[config.mk]
export PLATFORM = ihp-sg13g2
export DESIGN_NAME = wash_cycle_timer
export DESIGN_NICKNAME = d
export VERILOG_FILES = /design/src/rtl/wash_cycle_timer.sv
export SDC_FILE = /design/constraint.sdc
export NUM_CORES = 1
export LEC_CHECK = 0
export BUFFER_PORTS_ARGS = -buffer_cell sg13g2_buf_1
export CORE_MARGIN = 20
export CORE_UTILIZATION = 35
export CTS_CLUSTER_SIZE = 5
export DETAILED_ROUTE_END_ITERATION = 10
export SYNTH_ARGS = -nofsm -noshare
export SYNTH_HDL_FRONTEND = slang
export SYNTH_SLANG_ARGS = --single-unit
[constraint.sdc]
create_clock -name CLK -period 1.1 [get_ports CLK]
set_input_delay 0.33 -clock CLK [delete_from_list [all_inputs] [get_ports CLK]]
set_output_delay 0.33 -clock CLK [all_outputs]
set_load 0.03 [all_outputs]
[src/rtl/wash_cycle_timer.sv]
// rtl/wash_cycle_timer.sv - prescaled wash/spin phase timer with level TIMER_DONE.
// Optional door-open freeze is compiled in with `define WASH_TIMER_PAUSE_EN.
module wash_cycle_timer #(
  parameter int TICK_DIV = 1000,
  parameter int T_DEF    = 10,
  parameter int T_WASH_M = 30,
  parameter int T_WASH_H = 45,
  parameter int T_SPIN   = 20,
  parameter int CNT_W    = 16
) (
  input  logic             CLK,
  input  logic             RST,
  input  logic             TIMER_EN,
  input  logic [1:0]       TIMER_SEL,
  input  logic             PAUSE,
  output logic             TIMER_DONE,
  output logic             BUSY,
  output logic [CNT_W-1:0] REMAIN
);

  localparam int PW = (TICK_DIV > 1) ? $clog2(TICK_DIV) : 1;
  localparam logic [PW-1:0]    PRESC_MAX = PW'(TICK_DIV - 1);
  localparam logic [CNT_W-1:0] D_DEF     = CNT_W'(T_DEF);
  localparam logic [CNT_W-1:0] D_WASH_M  = CNT_W'(T_WASH_M);
  localparam logic [CNT_W-1:0] D_WASH_H  = CNT_W'(T_WASH_H);
  localparam logic [CNT_W-1:0] D_SPIN    = CNT_W'(T_SPIN);

  typedef enum logic [1:0] {
    IDLE    = 2'd0,
    RUN     = 2'd1,
    EXPIRED = 2'd2
  } state_t;

  state_t           state, state_n;
  logic [PW-1:0]    presc, presc_n;
  logic [CNT_W-1:0] remain_n;
  logic [1:0]       sel_q, sel_n;
  logic [CNT_W-1:0] start_dur;
  logic             hold;

`ifdef WASH_TIMER_PAUSE_EN
  assign hold = PAUSE;
`else
  logic pause_unused;
  assign pause_unused = PAUSE;
  assign hold = 1'b0;
`endif

  always_comb begin
    start_dur = D_DEF;
    case (TIMER_SEL)
      2'b01:   start_dur = D_WASH_M;
      2'b10:   start_dur = D_WASH_H;
      2'b11:   start_dur = D_SPIN;
      default: start_dur = D_DEF;
    endcase
  end

  always_ff @(posedge CLK) begin
    if (RST) begin
      state      <= IDLE;
      presc      <= '0;
      REMAIN     <= '0;
      sel_q      <= 2'b00;
      TIMER_DONE <= 1'b0;
      BUSY       <= 1'b0;
    end else begin
      state      <= state_n;
      presc      <= presc_n;
      REMAIN     <= remain_n;
      sel_q      <= sel_n;
      TIMER_DONE <= (state_n == EXPIRED);
      BUSY       <= (state_n == RUN);
    end
  end

  always_comb begin
    state_n  = state;
    presc_n  = presc;
    remain_n = REMAIN;
    sel_n    = sel_q;
    case (state)
      IDLE: begin
        if (TIMER_EN) begin
          sel_n    = TIMER_SEL;
          remain_n = start_dur;
          presc_n  = '0;
          state_n  = (start_dur == '0) ? EXPIRED : RUN;
        end
      end
      RUN: begin
        // Abort outranks both the tick and a pending pause.
        if (!TIMER_EN) begin
          state_n  = IDLE;
          remain_n = '0;
          presc_n  = '0;
        end else if (!hold) begin
          if (presc == PRESC_MAX) begin
            presc_n  = '0;
            remain_n = REMAIN - 1'b1;
            if (REMAIN == CNT_W'(1)) state_n = EXPIRED;
          end else begin
            presc_n = presc + 1'b1;
          end
        end
      end
      EXPIRED: begin
        remain_n = '0;
        if (!TIMER_EN) state_n = IDLE;
      end
      default: begin
        state_n  = IDLE;
        remain_n = '0;
        presc_n  = '0;
      end
    endcase
  end

endmodule
# After elaboration in Yosys (flattened, before gate mapping)
# Cells that the tools add are included.
# word_totals
register_bits,30
input_bits,6
out_inout_bits,18
wordCells,39
# op_classes
addsub,2
n_eq_ne,11
n_mux,16
bitwise,1
n_reduce_logical,4
# op_table
cell,n
16-bit 2-to-1 mux,3
16-bit one-hot mux with 2 select lines,1
10-bit 2-to-1 mux,3
10-bit one-hot mux with 3 select lines,1
6-bit one-hot mux with 3 select lines,1
16-bit by 1-bit equality test with 1-bit output (second input constant),1
16-bit logical NOT,1
16-bit by 1-bit subtractor with 16-bit output (second input constant),1
2-bit 2-to-1 mux,6
10-bit by 1-bit adder with 10-bit output (second input constant),1
10-bit equality test (second input constant),1
2-bit equality test (second input constant),4
2-bit by 1-bit equality test with 1-bit output (second input constant),3
2-bit one-hot mux with 3 select lines,1
2-bit AND reduction,2
3-bit inequality test (second input constant),1
2-bit logical NOT,1
2-bit inequality test (second input constant),1
1-bit inverter,1

# Depth between registers and ports, before layout
# Gate-level depths: netlist of the first run.
# depth
depth_word,7
ltp_mapped,8
ltp_nobuf,5

# Worst setup path after synthesis of the first run
# OpenSTA, ideal clock, no wires.
# synth_path
path_kind,input to register
from,input port TIMER_EN
to,register REMAIN[10]
setup_time_ns,0.126
t_arrival_ns,1.077
slack_ns,-0.103
path_stages,8
n_path_buf,3
cell_sequence,buf_2 -> nor2_1 -> inv_1 -> a22oi_1 -> buf_2 -> buf_2 -> o21ai_1 -> a21oi_1
# synth_between
elab_chain_cells,2
elab_cells_between_ends,5
cone_classes,eq/ne: 2; mux: 2; reduce/logical: 1
# synth_lines
element,line,text
from (decl),13,"input logic TIMER_EN,"
"16-bit 2-to-1 mux, or another cell as far along",93,if (!TIMER_EN) begin
16-bit one-hot mux with 2 select lines or 2-bit AND reduction (tied branches),n/a,
to (signal assigned),70,REMAIN <= remain_n;
to (decl),18,output logic [CNT_W-1:0] REMAIN
# Several ways; a longest one is shown, not always the timed one.
# A chain may end at the register's enable or synchronous reset.

# Worst setup path after layout of the first run
# layout_path
from,register presc[8]
to,register REMAIN[9]
# layout_between
elab_chain_cells,3
# layout_lines
element,line,text
from (decl),35,"logic [PW-1:0] presc, presc_n;"
from (signal assigned),69,presc <= presc_n;
10-bit equality test,98,if (presc == PRESC_MAX) begin
3-bit inequality test (no source line),n/a,
2-bit AND reduction (no source line),n/a,
# No other way between the ends.

==> impl_metrics.csv, run 1 <==
group,metric,value,unit
clocking,cts-hold-fix-buffers,0,
setup_path,worst-path-buf-inv,2,
floorplanning,initial_utilization,0.376,
global_route,grt_remaining_overflow,0,
power,irDropWorstVdd,5.92,mV
flow_run,maxCapViolCount,0,
cells_and_area,n_antenna_cell,0,
sta,holdWs,0.330,ns
worst_hold_path,hold_path_class,"reg2reg",
synthesis,yosysUniqueCellTypes,25,
floorplanning,dieWidth,133,um
drt,drt-pass1-iter-count,4,
floorplanning,rows,23,
floorplanning,io_pins,24,
sta,skew,0.00245,ns
synthesis,ys_seq_elements,28,
power,p_total,2300,uW
setup_path,endpoint_kind,"flop",
setup_path,path_cells,"and3_1 -> and4_1 -> a22oi_1 -> buf_8 -> buf_16 -> or3_1 -> a21oi_2",
power,p_int,1800,uW
sta,maxSlewHeadroom,0.925,
drt,dr.first_iter.drc_count,80,
sta,finalMaxSlewViolations,0,
place,portBuffers,22,
global_route,grt_max_degree,9,
cells_and_area,fin_cells,321,
drt,routed_wl,6360,um
cells_and_area,final_net_count,326,
sta,tightest_slew,0.188,ns
global_route,grt_antenna_before_repair,0,
sta,setup_viol,14,
drt,wl_metal4,68,um
setup_path,critPathRequiredTime,1.18,ns
setup_path,path_max_fanout,8,
drt,metal2_length,3400,um
drt,dr_wl_metal3,2880,um
global_route,grt_pass1_wl,10400,um
clocking,cts_sinks,28,
cells_and_area,drive_above_1_share,0.134,
synthesis,netlist_instances,208,
power,pwr-share-comb,0.187,
power,p_switching,493,uW
setup_path,critPathTopFamily,"simple AND/OR/NAND/NOR gates",
global_route,grt.total_usage,0.0519,
clocking,cts.htree.levels,2,
sta,report.final.hold_viol_count,0,
floorplanning,die-area,17700,um^2
place,dp_slack,-0.172,ns
power,power_switching_share,0.215,
run_status,violations,"negative setup slack",
sta,period_minus_slack,1.14,ns
setup_path,critPathLaunchType,"flop",
synthesis,syn_area,3020,um^2
floorplanning,taps,0,
drt,vias,1761,
cells_and_area,finish.utilization,0.508,
clocking,root_buffer,"buf_4",
clocking,cts.clk_slew.worst_paths,0.05,ns
cells_and_area,area_growth,35.4,%
power,cellPowerDensity,561,nW/um^2
drt,final_antenna_net_count,0,
synthesis,synth_warnings,1,
synthesis,syn_avg_cell_area,14.5,um^2
clocking,clk_latency,0.20,ns
clocking,cts_buffers,5,
drt,top_layer,"Metal4",
setup_path,slowest_delay,0.19,ns
sta,clock.fmax,879,MHz
sta,setup_slack,-0.0382,ns
drt,drc,0,
clocking,cts_buffer_depth,2,
drt,viasPerCell,5.49,
power,power.sequential.fraction,0.627,
power,p_leak,0.263,uW
place,hpwl,5130,um
place,place.gp.congestion,0.473,
run_status,status,"finished, violations left",
sta,finalCritPeriodShare,1.03,
drt,routedWlPerCell,19.8,um
place,placedCellCount,306,
global_route,grt_pass1_vias,1833,
setup_path,crit_arrival,1.22,ns
setup_path,crit_slowest_cell,"dfrbpq_1",
clocking,cts_tree,"built",
setup_path,crit_type,"reg2reg",
floorplanning,core_area,8050,um^2
synthesis,ys_seq_area_frac,0.454,
power,p_clk_frac,0.185,
sta,rsz0062_at_grt,"yes",
sta,drv_fanout,0,
floorplanning,die_h,133,um
kinds of logic (layout without fill, tap and decap cells):
kind of cell    Yosys count  count (layout)  share of synthesized area
compound gates           45              45                      0.139
buf+inv                  23             109                     0.0516
xor+xnor                  5               5                     0.0240
flops                    28              28                      0.454
simple gates            106             106                      0.330
other cells               1              28                    0.00240
cells in the final DEF (no fill, tap or decap), drive strengths merged, types with 5 or more instances in the layout:
master	instances
buf	97
tiehi	28
dfrbpq	28
nor2	21
a21oi	21
o21ai	20
nand3	16
nand2	15
nand4	13
inv	12
nor3	9
nand3b	6
or3	6
xor2	5
power by group through the flow:
stage          Combinational (uW)  Sequential, uW  Clock, uW
6_report                      431            1440        426
5_1_grt                       472            1440        472
4_1_cts                       400            1440        438
3_5_place_dp                  392            1460          0
3_3_place_gp                  389            1460          0
2_1_floorplan                 226            1500          0
final cells by class:
class / instances / area (um^2)
sequential: 28 / 1390
timing repair buffer: 89 / 769
tie: 28 / 203
clock buffer: 8 / 94.3
multi-input combinational: 156 / 1580
inverter: 12 / 65.3
fill: 486 / 3960
cells in the mapped netlist:
cell type / count / area, um^2
a21o_1: 2 / 25.4
a21oi_1: 21 / 191
a22oi_1: 2 / 21.7
and2_1: 4 / 36.3
and3_1: 1 / 12.7
and3_2: 1 / 12.7
and4_1: 2 / 29.0
buf_1: 5 / 36.3
buf_2: 6 / 54.4
dfrbpq_1: 28 / 1370
inv_1: 12 / 65.3
nand2_1: 15 / 109
nand2b_1: 4 / 36.3
nand3_1: 16 / 145
nand3b_1: 6 / 76.2
nand4_1: 13 / 142
nor2_1: 21 / 152
nor2b_1: 3 / 27.2
nor3_1: 9 / 81.6
nor4_1: 3 / 32.7
o21ai_1: 20 / 181
or3_1: 6 / 76.2
or4_1: 2 / 29.0
tiehi: 1 / 7.26
xor2_1: 5 / 72.6
worst paths after layout:
check	start	endpoint	slack [ns]	cells past startpoint
worst max-delay path	presc[8]	REMAIN[9]	-0.04	7
worst min-delay path	REMAIN[14]	REMAIN[14]	0.33	2
worst max register to register	presc[8]	REMAIN[9]	-0.04	7
worst min register to register	REMAIN[14]	REMAIN[14]	0.33	2
tightest hold or removal path: stages (launching register included):
cell and delay, ns:
dfrbpq_1 0.20, o21ai_1 0.05, a21oi_1 0.06
registers in the layout, indices dropped and copies added (netlist names):
| register | count |
|---|---|
| state | 1 |
| presc | 10 |
| BUSY | 1 |
| REMAIN | 16 |
routing by layer:
layer	vias up	track usage
Metal2	787	0.129
Metal4	0	0.000268
Metal1	958	-
Metal5	-	0
Metal3	16	0.0838
through the flow:
stage	area, um^2	setup TNS (ns)
final	4100	-0.208
after global routing	4100	-1.32
after CTS	3980	-0.233
after detailed placement	3840	-3.48
after global placement	3840	-2.86
after floorplan	3310	-0.0134
repair_timing:
action | CTS | global route
pin swaps | 12 | 14
setup endpoints to repair | 16 | 27
setup buffers | 1 | 7
gates resized for setup | 6 | 15
Note: power is estimated with default switching activity, not from simulation.
==> run 2, diff against run 1 <==
--- a/config.mk
+++ b/config.mk
@@ -6,10 +6,12 @@
 export NUM_CORES = 1
 export LEC_CHECK = 0
 export BUFFER_PORTS_ARGS = -buffer_cell sg13g2_buf_1
+export CAP_MARGIN = 20
 export CORE_MARGIN = 20
 export CORE_UTILIZATION = 35
 export CTS_CLUSTER_SIZE = 5
 export DETAILED_ROUTE_END_ITERATION = 10
+export REMOVE_ABC_BUFFERS = 1
 export SYNTH_ARGS = -nofsm -noshare
 export SYNTH_HDL_FRONTEND = slang
 export SYNTH_SLANG_ARGS = --single-unit
==> run 2 against run 1 <==
The flow now finishes without violations. Flip-flop and latch count did not move. Cell area rose by 0.53%. Cell count rose by 2.5%. Total power fell by 2.0%. Setup slack improved by 0.038 ns. Largest power group unchanged. Largest cell class unchanged. Critical path type unchanged. Sequential share of layout area fell by 0.31 points. First-iteration DRC count rose by 43%.
==> impl_metrics.csv, run 2 (synthesis results as in run 1) <==
group,metric,value,unit
drt,vias,1782,
floorplanning,core_area,8050,um^2
setup_path,crit_type,"reg2reg",
sta,maxSlewHeadroom,0.930,
sta,drv_fanout,0,
drt,final_antenna_net_count,0,
setup_path,critPathRequiredTime,1.18,ns
setup_path,crit_slowest_cell,"dfrbpq_2",
place,hpwl,4850,um
global_route,grt_pass1_wl,10100,um
cells_and_area,drive_above_1_share,0.131,
clocking,cts_sinks,28,
cells_and_area,reg_top3,"REMAIN x16, presc x10",
drt,routedWlPerCell,19.1,um
sta,tightest_slew,0.175,ns
power,p_leak,0.259,uW
floorplanning,rows,23,
setup_path,path_cells,"and3_2 -> nand4_1 -> o21ai_1 -> buf_8 -> nand4_1 -> a21oi_1",
sta,setup_viol,0,
clocking,clk_latency,0.20,ns
global_route,grt_max_degree,9,
setup_path,slowest_delay,0.20,ns
worst_hold_path,hold_path_class,"reg2reg",
cells_and_area,design_area,4120,um^2
place,place.gp.congestion,0.502,
floorplanning,initial_utilization,0.376,
floorplanning,taps,0,
cells_and_area,layout_commonest_cell,"buf_1",
place,portBuffers,22,
clocking,cts_tree,"built",
run_status,status,"finished, final reports clean",
floorplanning,die-area,17700,um^2
clocking,cts_buffer_depth,2,
power,p_total,2250,uW
sta,report.final.hold_viol_count,0,
power,irDropWorstVdd,5.05,mV
power,cellPowerDensity,547,nW/um^2
drt,drt-pass1-iter-count,4,
flow_run,maxCapViolCount,0,
clocking,cts.clk_slew.worst_paths,0.05,ns
cells_and_area,finish.utilization,0.511,
global_route,grt_antenna_before_repair,0,
sta,fin_tns_setup,0,ns
place,placed_area,3820,um^2
cells_and_area,n_antenna_cell,0,
setup_path,critPathLaunchType,"flop",
setup_path,endpoint_kind,"flop",
floorplanning,io_pins,24,
drt,routed_wl,6300,um
sta,rsz0062_at_grt,"yes",
cells_and_area,area_growth,36.1,%
floorplanning,die_h,133,um
setup_path,path_max_fanout,7,
cells_and_area,final_net_count,337,
sta,skew,0.0108,ns
clocking,cts.htree.levels,2,
setup_path,cp_common_cell,"nand4_1",
drt,viasPerCell,5.42,
global_route,grt_remaining_overflow,0,
sta,finalCritPeriodShare,1.00,
drt,dr.first_iter.drc_count,114,
clocking,cts_buffers,5,
cells_and_area,top_register,"REMAIN",
sta,clock.fmax,909,MHz
sta,finalMaxSlewViolations,0,
global_route,grt.total_usage,0.0495,
sta,holdWs,0.325,ns
drt,drc,0,
cells_and_area,largest_reg_flops,16,
cells_and_area,layout_common_cells,"79 x buf_1, 28 x tiehi, 23 x dfrbpq_1, 20 x nor2_1, 20 x o21ai_1",
global_route,grt_pass1_vias,1770,
setup_path,crit_arrival,1.18,ns
sta,period_minus_slack,1.10,ns
floorplanning,dieWidth,133,um
clocking,root_buffer,"buf_4",
## run 2: cell count changes in the layout (fill, tap and decap cells not counted), sizes merged
cell,delta
buf,+8
## run 2: where the power goes
part | total (uW) | internal, uW | switching [uW]
combinational | 420 | 177 | 243
clock | 395 | 169 | 225
sequential | 1440 | 1420 | 16.5
total | 2250 | 1770 | 485
## run 2: path summary, 6_finish.rpt
| check | start | end | slack (ns) | cells past startpoint |
|---|---|---|---|---|
| min | REMAIN[14] | REMAIN[14] | 0.32 | 2 |
| max reg2reg | presc[0] | REMAIN[8] | 0.0002 | 6 |
| min reg2reg | REMAIN[14] | REMAIN[14] | 0.32 | 2 |
| max | presc[0] | REMAIN[8] | 0.0002 | 6 |
## run 2: what timing repair did
item / 4_1_cts / 5_1_grt
setup endpoints to repair: 13 / 24
pin swaps: 15 / 21
setup buffers: 6 / 6
gates resized for setup: 12 / 16
hold buffers: 0 / 0
hold endpoints to repair: 0 / 0
## run 2: area by class of cell
cell class	instances	area [um^2]
multi-input cells	156	1560
flip-flops and latches	28	1380
tie cells	28	203
inverters	12	65.3
clock buffers	5	72.6
fillers	506	3940
repair buffers	100	833
## run 2: layer usage
metal,part of all wire,track usage,vias up,wire length [um]
Metal3,0.43,0.0780,35,2690
Metal1,-,-,979,-
Metal5,0,0,-,0
Metal4,0.029,0,0,185
Metal2,0.54,0.126,768,3420
## run 2: worst max-delay path: cells and delay by family (launching register included)
family	cells	cell delay (ns)
AO/OA/AOI/OAI	2	0.26
buffers and inverters	1	0.12
flip-flops	1	0.20
AND/OR/NAND/NOR	3	0.39
## run 2: stage by stage
step	setup WS, ns	std cells
6_report	0.000179	329
5_1_grt	-0.0779	329
4_1_cts	-0.00479	324
3_5_place_dp	-0.134	313
3_3_place_gp	-0.107	313
2_1_floorplan	-0.454	224
==> run 3, diff against run 2 <==
--- a/config.mk
+++ b/config.mk
@@ -5,13 +5,13 @@
 export SDC_FILE = /design/constraint.sdc
 export NUM_CORES = 1
 export LEC_CHECK = 0
-export BUFFER_PORTS_ARGS = -buffer_cell sg13g2_buf_1
-export CAP_MARGIN = 20
+export BUFFER_PORTS_ARGS = -buffer_cell sg13g2_buf_2
 export CORE_MARGIN = 20
 export CORE_UTILIZATION = 35
 export CTS_CLUSTER_SIZE = 5
 export DETAILED_ROUTE_END_ITERATION = 10
 export REMOVE_ABC_BUFFERS = 1
+export SLEW_MARGIN = 20
 export SYNTH_ARGS = -nofsm -noshare
 export SYNTH_HDL_FRONTEND = slang
 export SYNTH_SLANG_ARGS = --single-unit
==> run 3 against run 2 <==
The run now ends with negative setup slack unresolved. Total power is 0.91% higher. Clock skew down 0.0033 ns. Routed wire length down 2.7%. Utilization grew 0.29 points. Non-clock buffer count down 9. Via count is 4.2% lower. Setup slack worse by 0.0063 ns. Worst hold slack worse by 0.041 ns. Global-route usage shrank 0.10 points. First-iteration DRC count down 38%. Clock-buffer cell count stayed put. Critical endpoint unchanged. Largest power group unchanged.
==> impl_metrics.csv, run 3 (synthesis results as in run 1) <==
group,metric,value,unit
run_status,status,"finished, violations left",
run_status,violations,"negative setup slack",
cells_and_area,fin_cells,320,
floorplanning,taps,0,
global_route,grt_max_degree,9,
cells_and_area,drive_above_1_share,0.203,
cells_and_area,num-fill-cells,470,
cells_and_area,top_register,"REMAIN",
sta,maxSlewHeadroom,0.923,
global_route,use_metal2,0.122,
cells_and_area,n_antenna_cell,0,
power,irDropWorstVdd,3.33,mV
sta,period_minus_slack,1.11,ns
global_route,grt_antenna_before_repair,0,
global_route,grt_busiest_layer,"Metal2",
sta,finalCritPeriodShare,1.01,
cells_and_area,final_net_count,328,
setup_path,crit_arrival,1.19,ns
clocking,cts.htree.levels,2,
floorplanning,core_area,8050,um^2
place,hpwl,4850,um
setup_path,critPathRequiredTime,1.18,ns
setup_path,r2r.worst_path.cells,6,
setup_path,reg2reg_from,"presc[0]",
floorplanning,rows,23,
drt,routed_wl,6130,um
cells_and_area,largest_reg_flops,16,
floorplanning,io_pins,24,
sta,rsz0062_at_grt,"yes",
clocking,cts.clk_slew.worst_paths,0.05,ns
floorplanning,die-area,17700,um^2
drt,routedWlPerCell,19.1,um
place,place.gp.congestion,0.511,
cells_and_area,area_growth,36.9,%
cells_and_area,design_area,4140,um^2
global_route,grt_pass1_vias,1722,
global_route,grt_remaining_overflow,0,
cells_and_area,reg_top3,"REMAIN x16, presc x10",
clocking,root_buffer,"buf_4",
global_route,grt.total_usage,0.0485,
sta,drv_fanout,0,
sta,clock.fmax,904,MHz
floorplanning,initial_utilization,0.376,
setup_path,path_max_fanout,6,
global_route,metal4_usage,0,
floorplanning,die_h,133,um
worst_hold_path,hp-start,"RST",
sta,skew,0.00751,ns
power,cellPowerDensity,549,nW/um^2
cells_and_area,layout_common_cells,"50 x buf_1, 32 x buf_2, 28 x tiehi, 25 x dfrbpq_1",
place,portBuffers,22,
cells_and_area,layout_commonest_cell,"buf_1",
setup_path,rrSetupSlack,-0.006,ns
sta,fin_tns_setup,-0.0122,ns
global_route,grt_pass1_wl,9920,um
clocking,cts_buffer_depth,2,
clocking,cts-hold-fix-buffers,0,
setup_path,r2r_end,"REMAIN[8]",
global_route,metal3_usage,0.0778,
drt,viasPerCell,5.33,
sta,setup_slack,-0.00611,ns
sta,finalMaxSlewViolations,0,
place,placedCellCount,308,
clocking,cts_tree,"built",
setup_path,crit_type,"reg2reg",
clocking,clk_latency,0.20,ns
power,p_leak,0.265,uW
worst_hold_path,min_path_cells,2,
setup_path,critPathLaunchType,"flop",
clocking,cts_buffers,5,
drt,vias,1707,
sta,tightest_slew,0.192,ns
worst_hold_path,hold_path_class,"in2reg",
drt,final_antenna_net_count,0,
clocking,cts_sinks,28,
sta,setup_viol,4,
floorplanning,dieWidth,133,um
drt,dr.first_iter.drc_count,71,
worst_hold_path,worstHoldEndpoint,"presc[1]",
drt,drc,0,
setup_path,endpoint_kind,"flop",
power,p_total,2270,uW
drt,drt-pass1-iter-count,4,
flow_run,maxCapViolCount,0,
place,placed_area,3820,um^2
sta,report.final.hold_viol_count,0,
[run 3: changes by cell type in the layout (fill, tap and decap cells not counted), sizes merged]
cell	change
buf	-9
[run 3: final cells by class]
class                      count  area, um^2  share of cell area
timing repair buffer          91         838               0.202
inverter                      12        65.3              0.0158
multi-input combinational    156        1580               0.383
clock buffer                   5        72.6              0.0175
tie                           28         203              0.0491
sequential                    28        1380               0.333
[run 3: per-stage QoR]
step / hold WS [ns] / util / setup WS [ns]
6_report: 0.284 / 0.514 / -0.00611
3_3_place_gp: 0.313 / 0.474 / -0.104
4_1_cts: 0.278 / 0.497 / -0.00945
2_1_floorplan: 0.277 / - / -0.454
3_5_place_dp: 0.328 / 0.474 / -0.133
5_1_grt: 0.285 / 0.514 / -0.0957
[run 3: worst max path at each step]
stage / start / endpoint / cells past startpoint
2_1_floorplan: BUSY / REMAIN[15] / 4
3_3_place_gp: TIMER_EN / REMAIN[10] / 6
3_5_place_dp: TIMER_EN / REMAIN[10] / 6
4_1_cts: presc[1] / REMAIN[10] / 6
5_1_grt: presc[7] / REMAIN[7] / 7
6_report: presc[0] / REMAIN[8] / 6
[run 3: critical path: stages, from the launching register on]
cell      delay [ns]
dfrbpq_1        0.19
and3_2          0.15
nand4_1         0.16
o21ai_1         0.17
buf_8           0.12
nand4_1         0.11
a21oi_1         0.09
[run 3: timing repair]
| item | in CTS | in global routing |
|---|---|---|
| gates resized for setup | 13 | 21 |
| pin swaps | 17 | 29 |
| setup endpoints to repair | 12 | 23 |
| setup buffers | 6 | 2 |
[run 3: per-layer routing]
metal / vias to the layer above / routed length [um]
Metal5: - / 0
Metal4: 0 / 96
Metal3: 17 / 2660
Metal2: 725 / 3380
Metal1: 965 / -
[run 3: where the power goes]
| part | total (uW) | switching (uW) | internal, uW |
|---|---|---|---|
| clock | 381 | 212 | 168 |
| combinational | 453 | 251 | 202 |
| sequential | 1440 | 17.2 | 1420 |
